--- src/rtl/uart_pkg.sv ---
// Shared UART definitions: parity modes, transmitter state encoding and frame sizing.
package uart_pkg;

  localparam int unsigned PARITY_NONE = 0;
  localparam int unsigned PARITY_EVEN = 1;
  localparam int unsigned PARITY_ODD  = 2;

  typedef enum logic [2:0] {
    StIdle   = 3'd0,
    StStart  = 3'd1,
    StData   = 3'd2,
    StParity = 3'd3,
    StStop   = 3'd4
  } tx_state_e;

  // Bits per frame: start + data + optional parity + stop.
  function automatic int unsigned frame_bits(input int unsigned data_bits,
                                             input int unsigned parity,
                                             input int unsigned stop_bits);
    return 1 + data_bits + ((parity != PARITY_NONE) ? 1 : 0) + stop_bits;
  endfunction

endpackage

--- src/rtl/uart_sync_fifo.sv ---
// Synchronous FIFO with extra pointer MSB to tell full from empty; exposes occupancy.
module uart_sync_fifo #(
  parameter int unsigned Width = 8,
  parameter int unsigned Depth = 4
) (
  input  logic                   clk,
  input  logic                   rst,
  input  logic                   push_i,
  input  logic [Width-1:0]       wdata_i,
  input  logic                   pop_i,
  output logic [Width-1:0]       rdata_o,
  output logic                   full_o,
  output logic                   empty_o,
  output logic [$clog2(Depth):0] level_o
);

  localparam int unsigned Aw = $clog2(Depth);

  logic [Aw:0]      wr_ptr_q, wr_ptr_d;
  logic [Aw:0]      rd_ptr_q, rd_ptr_d;
  logic [Width-1:0] mem_q [Depth];
  logic             do_push, do_pop;

  assign full_o  = (wr_ptr_q[Aw] != rd_ptr_q[Aw]) && (wr_ptr_q[Aw-1:0] == rd_ptr_q[Aw-1:0]);
  assign empty_o = (wr_ptr_q == rd_ptr_q);
  assign level_o = wr_ptr_q - rd_ptr_q;
  assign rdata_o = mem_q[rd_ptr_q[Aw-1:0]];

  // A push while full is dropped even if a pop happens on the same edge.
  assign do_push = push_i & ~full_o;
  assign do_pop  = pop_i & ~empty_o;

  always_comb begin
    wr_ptr_d = wr_ptr_q;
    rd_ptr_d = rd_ptr_q;
    if (do_push) wr_ptr_d = wr_ptr_q + (Aw+1)'(1);
    if (do_pop)  rd_ptr_d = rd_ptr_q + (Aw+1)'(1);
  end

  always_ff @(posedge clk or posedge rst) begin
    if (rst) begin
      wr_ptr_q <= '0;
      rd_ptr_q <= '0;
    end else begin
      wr_ptr_q <= wr_ptr_d;
      rd_ptr_q <= rd_ptr_d;
    end
  end

  always_ff @(posedge clk) begin
    if (do_push) mem_q[wr_ptr_q[Aw-1:0]] <= wdata_i;
  end

endmodule

--- src/rtl/uart_tx_param.sv ---
// Parametrised UART transmitter: TX FIFO, configurable width/parity/stop bits, run-time divisor.
module uart_tx_param
  import uart_pkg::*;
#(
  parameter int unsigned DATA_BITS  = 8,
  parameter int unsigned PARITY     = 0,
  parameter int unsigned STOP_BITS  = 1,
  parameter int unsigned FIFO_DEPTH = 4,
  parameter int unsigned DIV_W      = 16
) (
  input  logic                        clk,
  input  logic                        rst,
  input  logic                        wr_i,
  input  logic [DATA_BITS-1:0]        dat_i,
  input  logic [DIV_W-1:0]            divisor,
  output logic                        tx,
  output logic                        tx_busy,
  output logic                        full,
  output logic                        empty,
  output logic [$clog2(FIFO_DEPTH):0] level,
  output logic                        ovf
);

  if (DATA_BITS < 5 || DATA_BITS > 9) begin : gen_bad_data_bits
    $error("uart_tx_param: DATA_BITS must be 5..9");
  end
  if (PARITY > 2) begin : gen_bad_parity
    $error("uart_tx_param: PARITY must be 0, 1 or 2");
  end
  if (STOP_BITS < 1 || STOP_BITS > 2) begin : gen_bad_stop_bits
    $error("uart_tx_param: STOP_BITS must be 1 or 2");
  end
  if (FIFO_DEPTH < 2 || (FIFO_DEPTH & (FIFO_DEPTH - 1)) != 0) begin : gen_bad_depth
    $error("uart_tx_param: FIFO_DEPTH must be a power of 2, at least 2");
  end

  localparam int unsigned IdxW = $clog2(DATA_BITS + 1);
  localparam logic [IdxW-1:0] LastData = IdxW'(DATA_BITS - 1);
  localparam logic [IdxW-1:0] LastStop = IdxW'(STOP_BITS - 1);

  tx_state_e            state_q, state_d;
  logic                 tx_q, tx_d;
  logic [DIV_W-1:0]     div_q, div_d;
  logic [DIV_W-1:0]     baud_q, baud_d;
  logic [IdxW-1:0]      idx_q, idx_d;
  logic [DATA_BITS-1:0] shift_q, shift_d;
  logic                 par_q, par_d;
  logic                 ovf_q, ovf_d;

  logic                 fifo_pop;
  logic [DATA_BITS-1:0] fifo_rdata;
  logic                 fifo_empty, fifo_full;
  logic                 bit_end, load_frame;
  logic [DIV_W-1:0]     div_eff;

  uart_sync_fifo #(
    .Width (DATA_BITS),
    .Depth (FIFO_DEPTH)
  ) u_fifo (
    .clk     (clk),
    .rst     (rst),
    .push_i  (wr_i),
    .wdata_i (dat_i),
    .pop_i   (fifo_pop),
    .rdata_o (fifo_rdata),
    .full_o  (fifo_full),
    .empty_o (fifo_empty),
    .level_o (level)
  );

  assign div_eff = (divisor == '0) ? DIV_W'(1) : divisor;
  assign bit_end = (baud_q == '0);

  always_comb begin
    state_d    = state_q;
    tx_d       = tx_q;
    div_d      = div_q;
    baud_d     = baud_q;
    idx_d      = idx_q;
    shift_d    = shift_q;
    par_d      = par_q;
    fifo_pop   = 1'b0;
    load_frame = 1'b0;
    // Baud counter counts down and reloads on every bit boundary.
    if (state_q != StIdle) baud_d = bit_end ? div_q - DIV_W'(1) : baud_q - DIV_W'(1);
    unique case (state_q)
      StIdle:  load_frame = ~fifo_empty;
      StStart: begin
        if (bit_end) begin
          state_d = StData;
          tx_d    = shift_q[0];
          idx_d   = '0;
        end
      end
      StData: begin
        if (bit_end) begin
          if (idx_q == LastData) begin
            idx_d = '0;
            if (PARITY != PARITY_NONE) begin
              state_d = StParity;
              tx_d    = par_q;
            end else begin
              state_d = StStop;
              tx_d    = 1'b1;
            end
          end else begin
            idx_d   = idx_q + IdxW'(1);
            tx_d    = shift_q[1];
            shift_d = shift_q >> 1;
          end
        end
      end
      StParity: begin
        if (bit_end) begin
          state_d = StStop;
          tx_d    = 1'b1;
          idx_d   = '0;
        end
      end
      StStop: begin
        if (bit_end) begin
          if (idx_q == LastStop) begin
            if (fifo_empty) state_d = StIdle;
            else            load_frame = 1'b1;
          end else begin
            idx_d = idx_q + IdxW'(1);
          end
        end
      end
      default: state_d = StIdle;
    endcase
    // Frame start: latch character, parity and divisor so mid-frame changes are ignored.
    if (load_frame) begin
      fifo_pop = 1'b1;
      state_d  = StStart;
      tx_d     = 1'b0;
      div_d    = div_eff;
      baud_d   = div_eff - DIV_W'(1);
      shift_d  = fifo_rdata;
      par_d    = (^fifo_rdata) ^ (PARITY == PARITY_ODD);
    end
  end

  assign ovf_d = wr_i & fifo_full;

  always_ff @(posedge clk or posedge rst) begin
    if (rst) begin
      state_q <= StIdle;
      tx_q    <= 1'b1;
      div_q   <= DIV_W'(1);
      baud_q  <= '0;
      idx_q   <= '0;
      shift_q <= '0;
      par_q   <= 1'b0;
      ovf_q   <= 1'b0;
    end else begin
      state_q <= state_d;
      tx_q    <= tx_d;
      div_q   <= div_d;
      baud_q  <= baud_d;
      idx_q   <= idx_d;
      shift_q <= shift_d;
      par_q   <= par_d;
      ovf_q   <= ovf_d;
    end
  end

  assign tx      = tx_q;
  assign tx_busy = (state_q != StIdle);
  assign full    = fifo_full;
  assign empty   = fifo_empty;
  assign ovf     = ovf_q;

endmodule
--- config.mk ---
export PLATFORM = ihp-sg13g2
export DESIGN_NAME = uart_tx_param
export DESIGN_NICKNAME = d
export VERILOG_FILES = /design/src/rtl/uart_pkg.sv /design/src/rtl/uart_sync_fifo.sv /design/src/rtl/uart_tx_param.sv
export SDC_FILE = /design/constraint.sdc
export NUM_CORES = 1
export LEC_CHECK = 0
export ABC_AREA = 0
export ABC_CLOCK_PERIOD_IN_PS = 3000
export BUFFER_PORTS_ARGS = -buffer_cell sg13g2_buf_1
export CORE_ASPECT_RATIO = 0.75
export CORE_UTILIZATION = 36
export DETAILED_ROUTE_END_ITERATION = 6
export PLACE_DENSITY = 0.53
export SLEW_MARGIN = 20
export SYNTH_ARGS = -nofsm -noshare
export SYNTH_HDL_FRONTEND = slang
export SYNTH_HIERARCHICAL = 1
export SYNTH_SLANG_ARGS = --single-unit
--- constraint.sdc ---
create_clock -name clk -period 3 [get_ports clk]
set_input_delay 0.15 -clock clk [delete_from_list [all_inputs] [get_ports clk]]
set_output_delay 0.15 -clock clk [all_outputs]
set_load 0.02 [all_outputs]
==> results of run 1 <==
==> worst reg2reg max path: cells and delay by family (launching register included) <==
kind,cells,stage delay (ps)
flops,1,250
buf+inv,5,780
simple gates,5,770
compound gates,3,480
xor+xnor,2,300
==> cells in the final DEF (no fill, tap or decap), types with 2 or more instances in the layout <==
cell type and n:
nand2_1 39, mux2_1 21, nor3_1 7, a21oi_1 16, buf_1 73, and2_1 13
tiehi 32, a21o_1 2, nand2b_1 4, nor4_2 4, and3_1 2, nand3b_1 3
mux4_1 8, buf_16 16, xnor2_1 13, mux2_2 17, o21ai_1 60, xor2_1 9
nand3_1 11, nand4_1 11, nor2b_1 5, a22oi_1 19, inv_1 40, nor4_1 12
or4_1 3, or2_1 2, nor2_1 30, dfrbpq_1 87
==> cell usage after synthesis <==
| cell | number |
|---|---|
| nor2_1 | 30 |
| nor2b_1 | 5 |
| or2_1 | 2 |
| a21oi_1 | 16 |
| mux4_1 | 8 |
| and3_1 | 2 |
| nand2b_1 | 4 |
| mux2_1 | 21 |
| a21oi_2 | 1 |
| inv_1 | 31 |
| a22oi_1 | 19 |
| o21ai_1 | 60 |
| a221oi_1 | 1 |
| nor3_1 | 7 |
| nor4_2 | 4 |
| inv_2 | 1 |
| dfrbpq_1 | 87 |
| or4_1 | 3 |
| buf_8 | 1 |
| nand3b_1 | 3 |
| buf_1 | 17 |
| tiehi | 1 |
| mux2_2 | 17 |
| buf_2 | 4 |
| a21o_1 | 2 |
| nor4_1 | 12 |
| xnor2_1 | 13 |
| nand4_1 | 11 |
| and4_1 | 1 |
| nor3_2 | 1 |
| buf_4 | 3 |
| xor2_1 | 9 |
| and2_1 | 13 |
| nand3_1 | 11 |
| nand2_1 | 39 |
==> cell type report <==
type	count	area (um^2)	area share
inverter	32	176	0.0182
timing repair buffer	73	530	0.0549
clock inverter	9	49.0	0.00508
clock buffer	17	749	0.0776
multi-input combinational	315	3650	0.378
sequential	87	4260	0.442
tie	32	232	0.0241
==> layer usage <==
| metal | global-route usage | share of wire | vias to the layer above |
|---|---|---|---|
| Metal2 | 0.131 | 0.47 | 1641 |
| Metal1 | - | - | 1873 |
| Metal5 | 0 | 0 | - |
| Metal4 | 0.000252 | 0.021 | 0 |
| Metal3 | 0.113 | 0.51 | 59 |
==> sequential cells by signal (all words and copies together), names as in the netlist <==
name / flops
shift_q: 8
div_q: 16
u_fifo/mem_q: 32
tx: 1
state_q: 3
baud_q: 16
idx_q: 4
u_fifo/rd_ptr_q: 3
ovf: 1
u_fifo/wr_ptr_q: 3
==> power groups by stage <==
stage / registers [W] / logic, W / clock network [W]
6_report: 0.00215 / 0.000808 / 0.00118
5_1_grt: 0.00218 / 0.000891 / 0.00124
4_1_cts: 0.00215 / 0.000816 / 0.00120
3_5_place_dp: 0.00217 / 0.000807 / 0
3_3_place_gp: 0.00216 / 0.000805 / 0
2_1_floorplan: 0.00211 / 0.000633 / 0
==> how the worst max path moves through the flow <==
stage | start | endpoint | slack, ps | cells after the start
floorplan | u_fifo/rd_ptr_q[1] | baud_q[14] | 770 | 14
global placement | u_fifo/wr_ptr_q[0] | baud_q[15] | 460 | 15
detailed placement | u_fifo/wr_ptr_q[0] | baud_q[9] | 330 | 15
CTS | u_fifo/wr_ptr_q[0] | baud_q[15] | 290 | 15
global route | u_fifo/wr_ptr_q[0] | baud_q[15] | 50 | 15
finish | u_fifo/wr_ptr_q[0] | baud_q[9] | 280 | 15
==> logic make-up (layout without fill, tap and decap cells) <==
logic type | Yosys count | in the layout | synth area share
and+or+nand+nor | 148 | 148 | 0.163
AOI/OAI and AO/OA | 99 | 99 | 0.114
DFF | 87 | 87 | 0.512
buffers and inverters | 57 | 131 | 0.0484
muxes | 46 | 46 | 0.123
xor gates and xnor gates | 22 | 22 | 0.0384
other | 1 | 32 | 0.000872
==> per-stage QoR <==
step / instance area (um^2) / setup slack (ps) / total power [W]
floorplan: 8550 / 774 / 0.00275
global placement: 8850 / 463 / 0.00297
detailed placement: 8850 / 332 / 0.00297
CTS: 9650 / 292 / 0.00417
global route: 9650 / 50.7 / 0.00432
finish: 9650 / 282 / 0.00414
==> metrics.md, run 1 <==
| Metric | Value |
|---|---|
| Status | finished with violations |
| Failing checks | fanout limit |
| Initial Utilization | 0.370 |
| Crit path cell chain | xnor2_1 -> nand3_1 -> inv_1 -> nand2b_1 -> nor4_2 -> a21oi_2 -> inv_2 -> buf_1 -> buf_1 -> a22oi_1 -> nor4_2 -> buf_1 -> nand4_1 -> xor2_1 -> o21ai_1 |
| Slew Limit Headroom | 0.747 |
| Post-DR vias/cell | between 6 and 7 |
| GR Overflow Total | 0 |
| Worst reg2reg endpoint | baud_q[9] |
| Yosys top cell by area | dfrbpq_1 |
| Worst path max stage delay | 250 ps |
| Via count | 3,573 |
| Netlist cell types | 35 |
| Max-fanout violation count | 1 |
| Most frequent CP cell | buf_1 |
| Metal3 wire len | 7890 um |
| Buf+Inv Stages, Crit Path | 5 |
| CTS tree | built |
| Largest net degree at the start of global routing | 17 |
| Starting DRT DRC Count | 169 |
| Dpl cells | 539 |
| Final Max Tran Viols | 0 |
| Share of cells above drive strength 1 | 0.0726 |
| Post-layout util | 0.429 |
| Crit start category | flop |
| P_leak | 864 nW |
| Hold Crit Depth | 2 |
| Final hold slack | 53.7 ps |
| Hold Path End | ovf |
| Clk Latency, worst-skew pair | around 300 ps |
| Power share of the sequential group | 0.520 |
| Number of synthesized register bits | 87 |
| FILL cells | 1,341 |
| Area of the core | 22,500 um^2 |
| Clk sink count | 87 |
| Net Sw Power | around 0.00091 W |
| Worst Path Required | 3160 ps |
| Fin Setup TNS | 0 ps |
| TAP cells | 0 |
| Internal power | 0.00323 W |
| Worst Path Arrival | 2880 ps |
| Total Wirelength | between 15,000 and 20,000 um |
| First-pass GRT wire length | 24,200 um |
| Worst vdd ir | 4.34 mV |
| Total GRT Usage | 0.0608 |
| Crit. End Element | flop |
| Syn avg cell area | about 18 um^2 |
| Rows | 34 |
| Die Ht | 167 um |
| Metal2 WL | 7200 um |
| Initial antenna violation count | 0 |
| Layout area overhead | 15.9% |
| Critical path class | flop to flop |
| Slew at the pin closest to its max-slew limit | 634 ps |
| Hold_sp | wr_i |
| Port Buf Inserts | 34 |
| Post-CTS Hold Buffers | 0 |
| F_max | 368 MHz |
| Average wire per standard cell | ~27 um |
| Nets | 585 |
| Yosys top cell area share | 0.512 |
| Routability Congestion | approximately 0.48 |
| Routed wl Metal4 | 324 um |
| Part of the power in the clock network | 0.284 |
| Sw frac | 0.220 |
| Clock slew at reported path FFs | 30 ps |
| R2r setup slk | 280 ps |
| CTS root buf | buf_8 |
| Worst Skew | slightly above 4 ps |
| Post-route clock period utilization | 0.906 |
| Clock tree buffer depth | 2 |
| Total CTS buffers | 17 |
| Reg2Reg Depth | 15 |
| Worst R2R Start | u_fifo/wr_ptr_q[0] |
| Remaining DRCs | 0 |
| Post-CTS setup buffer count | 0 |
| Synth area leaders | dfrbpq_1 51%, o21ai_1 6.5%, mux2_1 4.6% |
| Fin cells | roughly 570 |
| Max_cap viols | 0 |
| DP HPWL | 11,900 um |
| Final Hold Fails | 0 |
| Final setup fails | 0 |
| Critical Path Fanout Max | 8 |
| CP top delay family | buffers and inverters |
| Mapped Area | 8320 um^2 |
| Detailed Routing Iterations Pass 1 | 4 |
| Mapped Cells | between 400 and 500 |
| Synth warnings | 4 |
| N_diodes | 0 |
| RSZ-0062 raised after global routing | no |
| Register area share after synthesis | 0.512 |
| Power per cell area | 429 nW/um^2 |
| Comb power frac | 0.195 |
| DIE AREA | 35,100 um^2 |
| Post_cts resized | 0 |
| Worst Hold Class | input port to flop |
| Vias in the first global route | roughly 3,800 |
| Ports | 35 |
| Die width | 211 um |
| Antenna viol nets, final | 0 |
| Post-layout minimum cycle time | 2720 ps |
| CP max-delay cell | dfrbpq_1 |
| Htree depth | 4 |
Power figures use the tool's default switching activity.
==> inputs of run 2 (changes only) <==
Settings changed: ABC_CLOCK_PERIOD_IN_PS 3000 to 2800.
Clock period 3 ns to 2.8 ns, I/O delays scaled along.
==> run 2 against run 1 <==
Compared with the run above:
- the run still ends with fanout limit unresolved
- register-to-register slack got worse by 50 ps
- clock power increased by 7%
- via count hardly changed
- hold slack got worse by 22 ps
- final area rose by 0.36%
- routed wire length down 0.84%
- critical endpoint is now baud_q[14]
- largest power group unchanged
==> metrics.md, run 2 (synthesis results as in run 1) <==
| Metric | Value |
|---|---|
| Status | finished with violations |
| Failing checks | fanout limit |
| Layout area overhead | 16.3% |
| Vias in the first global route | 3,836 |
| Clk sink count | 87 |
| Worst Path Arrival | 2750 ps |
| Max-fanout violation count | 1 |
| Placed cell areas | 8860 um^2 |
| Worst Skew | 14.0 ps |
| Net Sw Power | 0.000983 W |
| Hold_sp | wr_i |
| CTS tree | built |
| P_leak | 854 nW |
| Ports | 35 |
| TAP cells | 0 |
| Final hold slack | 31.7 ps |
| Crit. End Element | flop |
| R2r setup slk | between 200 and 250 ps |
| FILL cells | 1,364 |
| Post-CTS Hold Buffers | 0 |
| Die Ht | 167 um |
| Part of the power in the clock network | 0.284 |
| Clock tree buffer depth | 2 |
| Antenna viol nets, final | 0 |
| Comb power frac | 0.198 |
| Max_cap viols | 0 |
| Reg2Reg Depth | 15 |
| Internal power | 0.00346 W |
| GR Overflow Total | 0 |
| Finished Cell Area | 9690 um^2 |
| Final Max Tran Viols | 0 |
| Initial Utilization | 0.370 |
| Crit start category | flop |
| Max FFs per register | 32 |
| CP max-delay cell | or4_1 |
| DP HPWL | 11,900 um |
| Worst Path Required | 2980 ps |
| RSZ-0062 raised after global routing | no |
| F_max | slightly below 400 MHz |
| Total GRT Usage | 0.0605 |
| Register area | ~4300 um^2 |
| CTS root buf | buf_8 |
| Average wire per standard cell | 26.9 um |
| Worst vdd ir | 6.20 mV |
| Final Hold Fails | 0 |
| Largest net degree at the start of global routing | 17 |
| Slew Limit Headroom | 0.750 |
| Power per cell area | 459 nW/um^2 |
| Worst path max stage delay | 250 ps |
| Critical path class | flop to flop |
| Sw frac | 0.221 |
| Crit path cell chain | xnor2_1 -> nand3_1 -> inv_1 -> nand2b_1 -> nor4_2 -> a21oi_2 -> inv_2 -> buf_2 -> buf_1 -> a22oi_1 -> buf_1 -> nor3_2 -> nand4_1 -> or4_1 -> nand3_1 |
| Hold Path End | ovf |
| Share of cells above drive strength 1 | 0.0757 |
| Post-route clock period utilization | 0.917 |
| Final setup fails | 0 |
| Total CTS buffers | 17 |
| Remaining DRCs | 0 |
| Rows | 34 |
| Multi-input logic area | 3660 um^2 |
| Fin Setup TNS | 0 ps |
| Buf+Inv Stages, Crit Path | 5 |
| Post-DR vias/cell | 6.29 |
| Worst Hold Class | input port to flop |
| Area of the core | 22,500 um^2 |
| Port Buf Inserts | 34 |
| First-pass GRT wire length | 24,200 um |
| Htree depth | 4 |
| Power share of the sequential group | 0.518 |
| Worst R2R Start | u_fifo/wr_ptr_q[2] |
| Worst reg2reg endpoint | baud_q[14] |
| Most frequent cells in the layout | 87 x dfrbpq_1, 75 x buf_1, 60 x o21ai_1, 40 x inv_1, 39 x nand2_1 |
| Critical Path Fanout Max | 8 |
| Die width | roughly 210 um |
| N_diodes | 0 |
| Clock slew at reported path FFs | 30 ps |
| Total Wirelength | 15,300 um |
| Routability Congestion | ~0.47 |
| Most common cell after layout, fill and taps aside | dfrbpq_1 |
| Clk Latency, worst-skew pair | 300 ps |
| CP top delay family | simple AND/OR/NAND/NOR gates |
| Detailed Routing Iterations Pass 1 | 4 |
| Starting DRT DRC Count | 171 |
| Hold Crit Depth | 2 |
| Via count | roughly 3,600 |
| Initial antenna violation count | 0 |
| DIE AREA | 35,100 um^2 |
| Post-layout minimum cycle time | 2570 ps |
| Nets | 588 |
| Slew at the pin closest to its max-slew limit | between 600 and 700 ps |
## run 2: worst reg2reg max path, stage delays in order, from the launching register on
cell and delay, ps:
dfrbpq_1 210, xnor2_1 170, nand3_1 120, inv_1 130, nand2b_1 120, nor4_2 160, a21oi_2 170, inv_2 100
buf_2 140, buf_1 140, a22oi_1 160, buf_1 130, nor3_2 190, nand4_1 230, or4_1 250, nand3_1 40
## run 2: routing by layer
metal | track usage | wire length [um]
Metal5 | 0 | 15
Metal4 | 0 | 187
Metal3 | 0.110 | 7960
Metal2 | 0.133 | 7120
## run 2: repair_timing
item,4_1_cts,5_1_grt
resized for setup,0,1
setup endpoints to repair,0,8
setup buffers,0,2
## run 2: stage by stage
stage / power, W / instances / util / setup slack (ps)
after floorplan: 0.00294 / 491 / - / 574
after global placement: 0.00319 / 540 / 0.394 / 349
after detailed placement: 0.00319 / 540 / 0.394 / 257
after CTS: 0.00447 / 566 / 0.429 / 223
after global routing: 0.00465 / 568 / 0.430 / 3.21
final: 0.00445 / 568 / 0.430 / 231
## run 2: layout make-up
class                   count  area share
tie cells                  32      0.0240
flip-flops and latches     87       0.440
clock inverters             9     0.00506
repair buffers             76      0.0571
inverters                  32      0.0182
multi-input cells         315       0.378
clock buffers              17      0.0774
## run 2: how the worst max path moves through the flow
stage | slack, ps | cells after the start | endpoint | start
CTS | 220 | 15 | baud_q[9] | u_fifo/wr_ptr_q[0]
detailed placement | 260 | 14 | baud_q[14] | u_fifo/wr_ptr_q[0]
global route | 3 | 15 | baud_q[15] | u_fifo/wr_ptr_q[0]
global placement | 350 | 15 | baud_q[15] | u_fifo/wr_ptr_q[0]
floorplan | 570 | 14 | baud_q[14] | u_fifo/rd_ptr_q[1]
finish | 230 | 15 | baud_q[14] | u_fifo/wr_ptr_q[2]
## run 2: power by group through the flow
stage	clock network (W)	logic, W	registers (W)
2_1_floorplan	0	0.000678	0.00227
3_3_place_gp	0	0.000870	0.00232
3_5_place_dp	0	0.000870	0.00232
4_1_cts	0.00128	0.000882	0.00231
5_1_grt	0.00134	0.000976	0.00234
6_report	0.00126	0.000883	0.00230
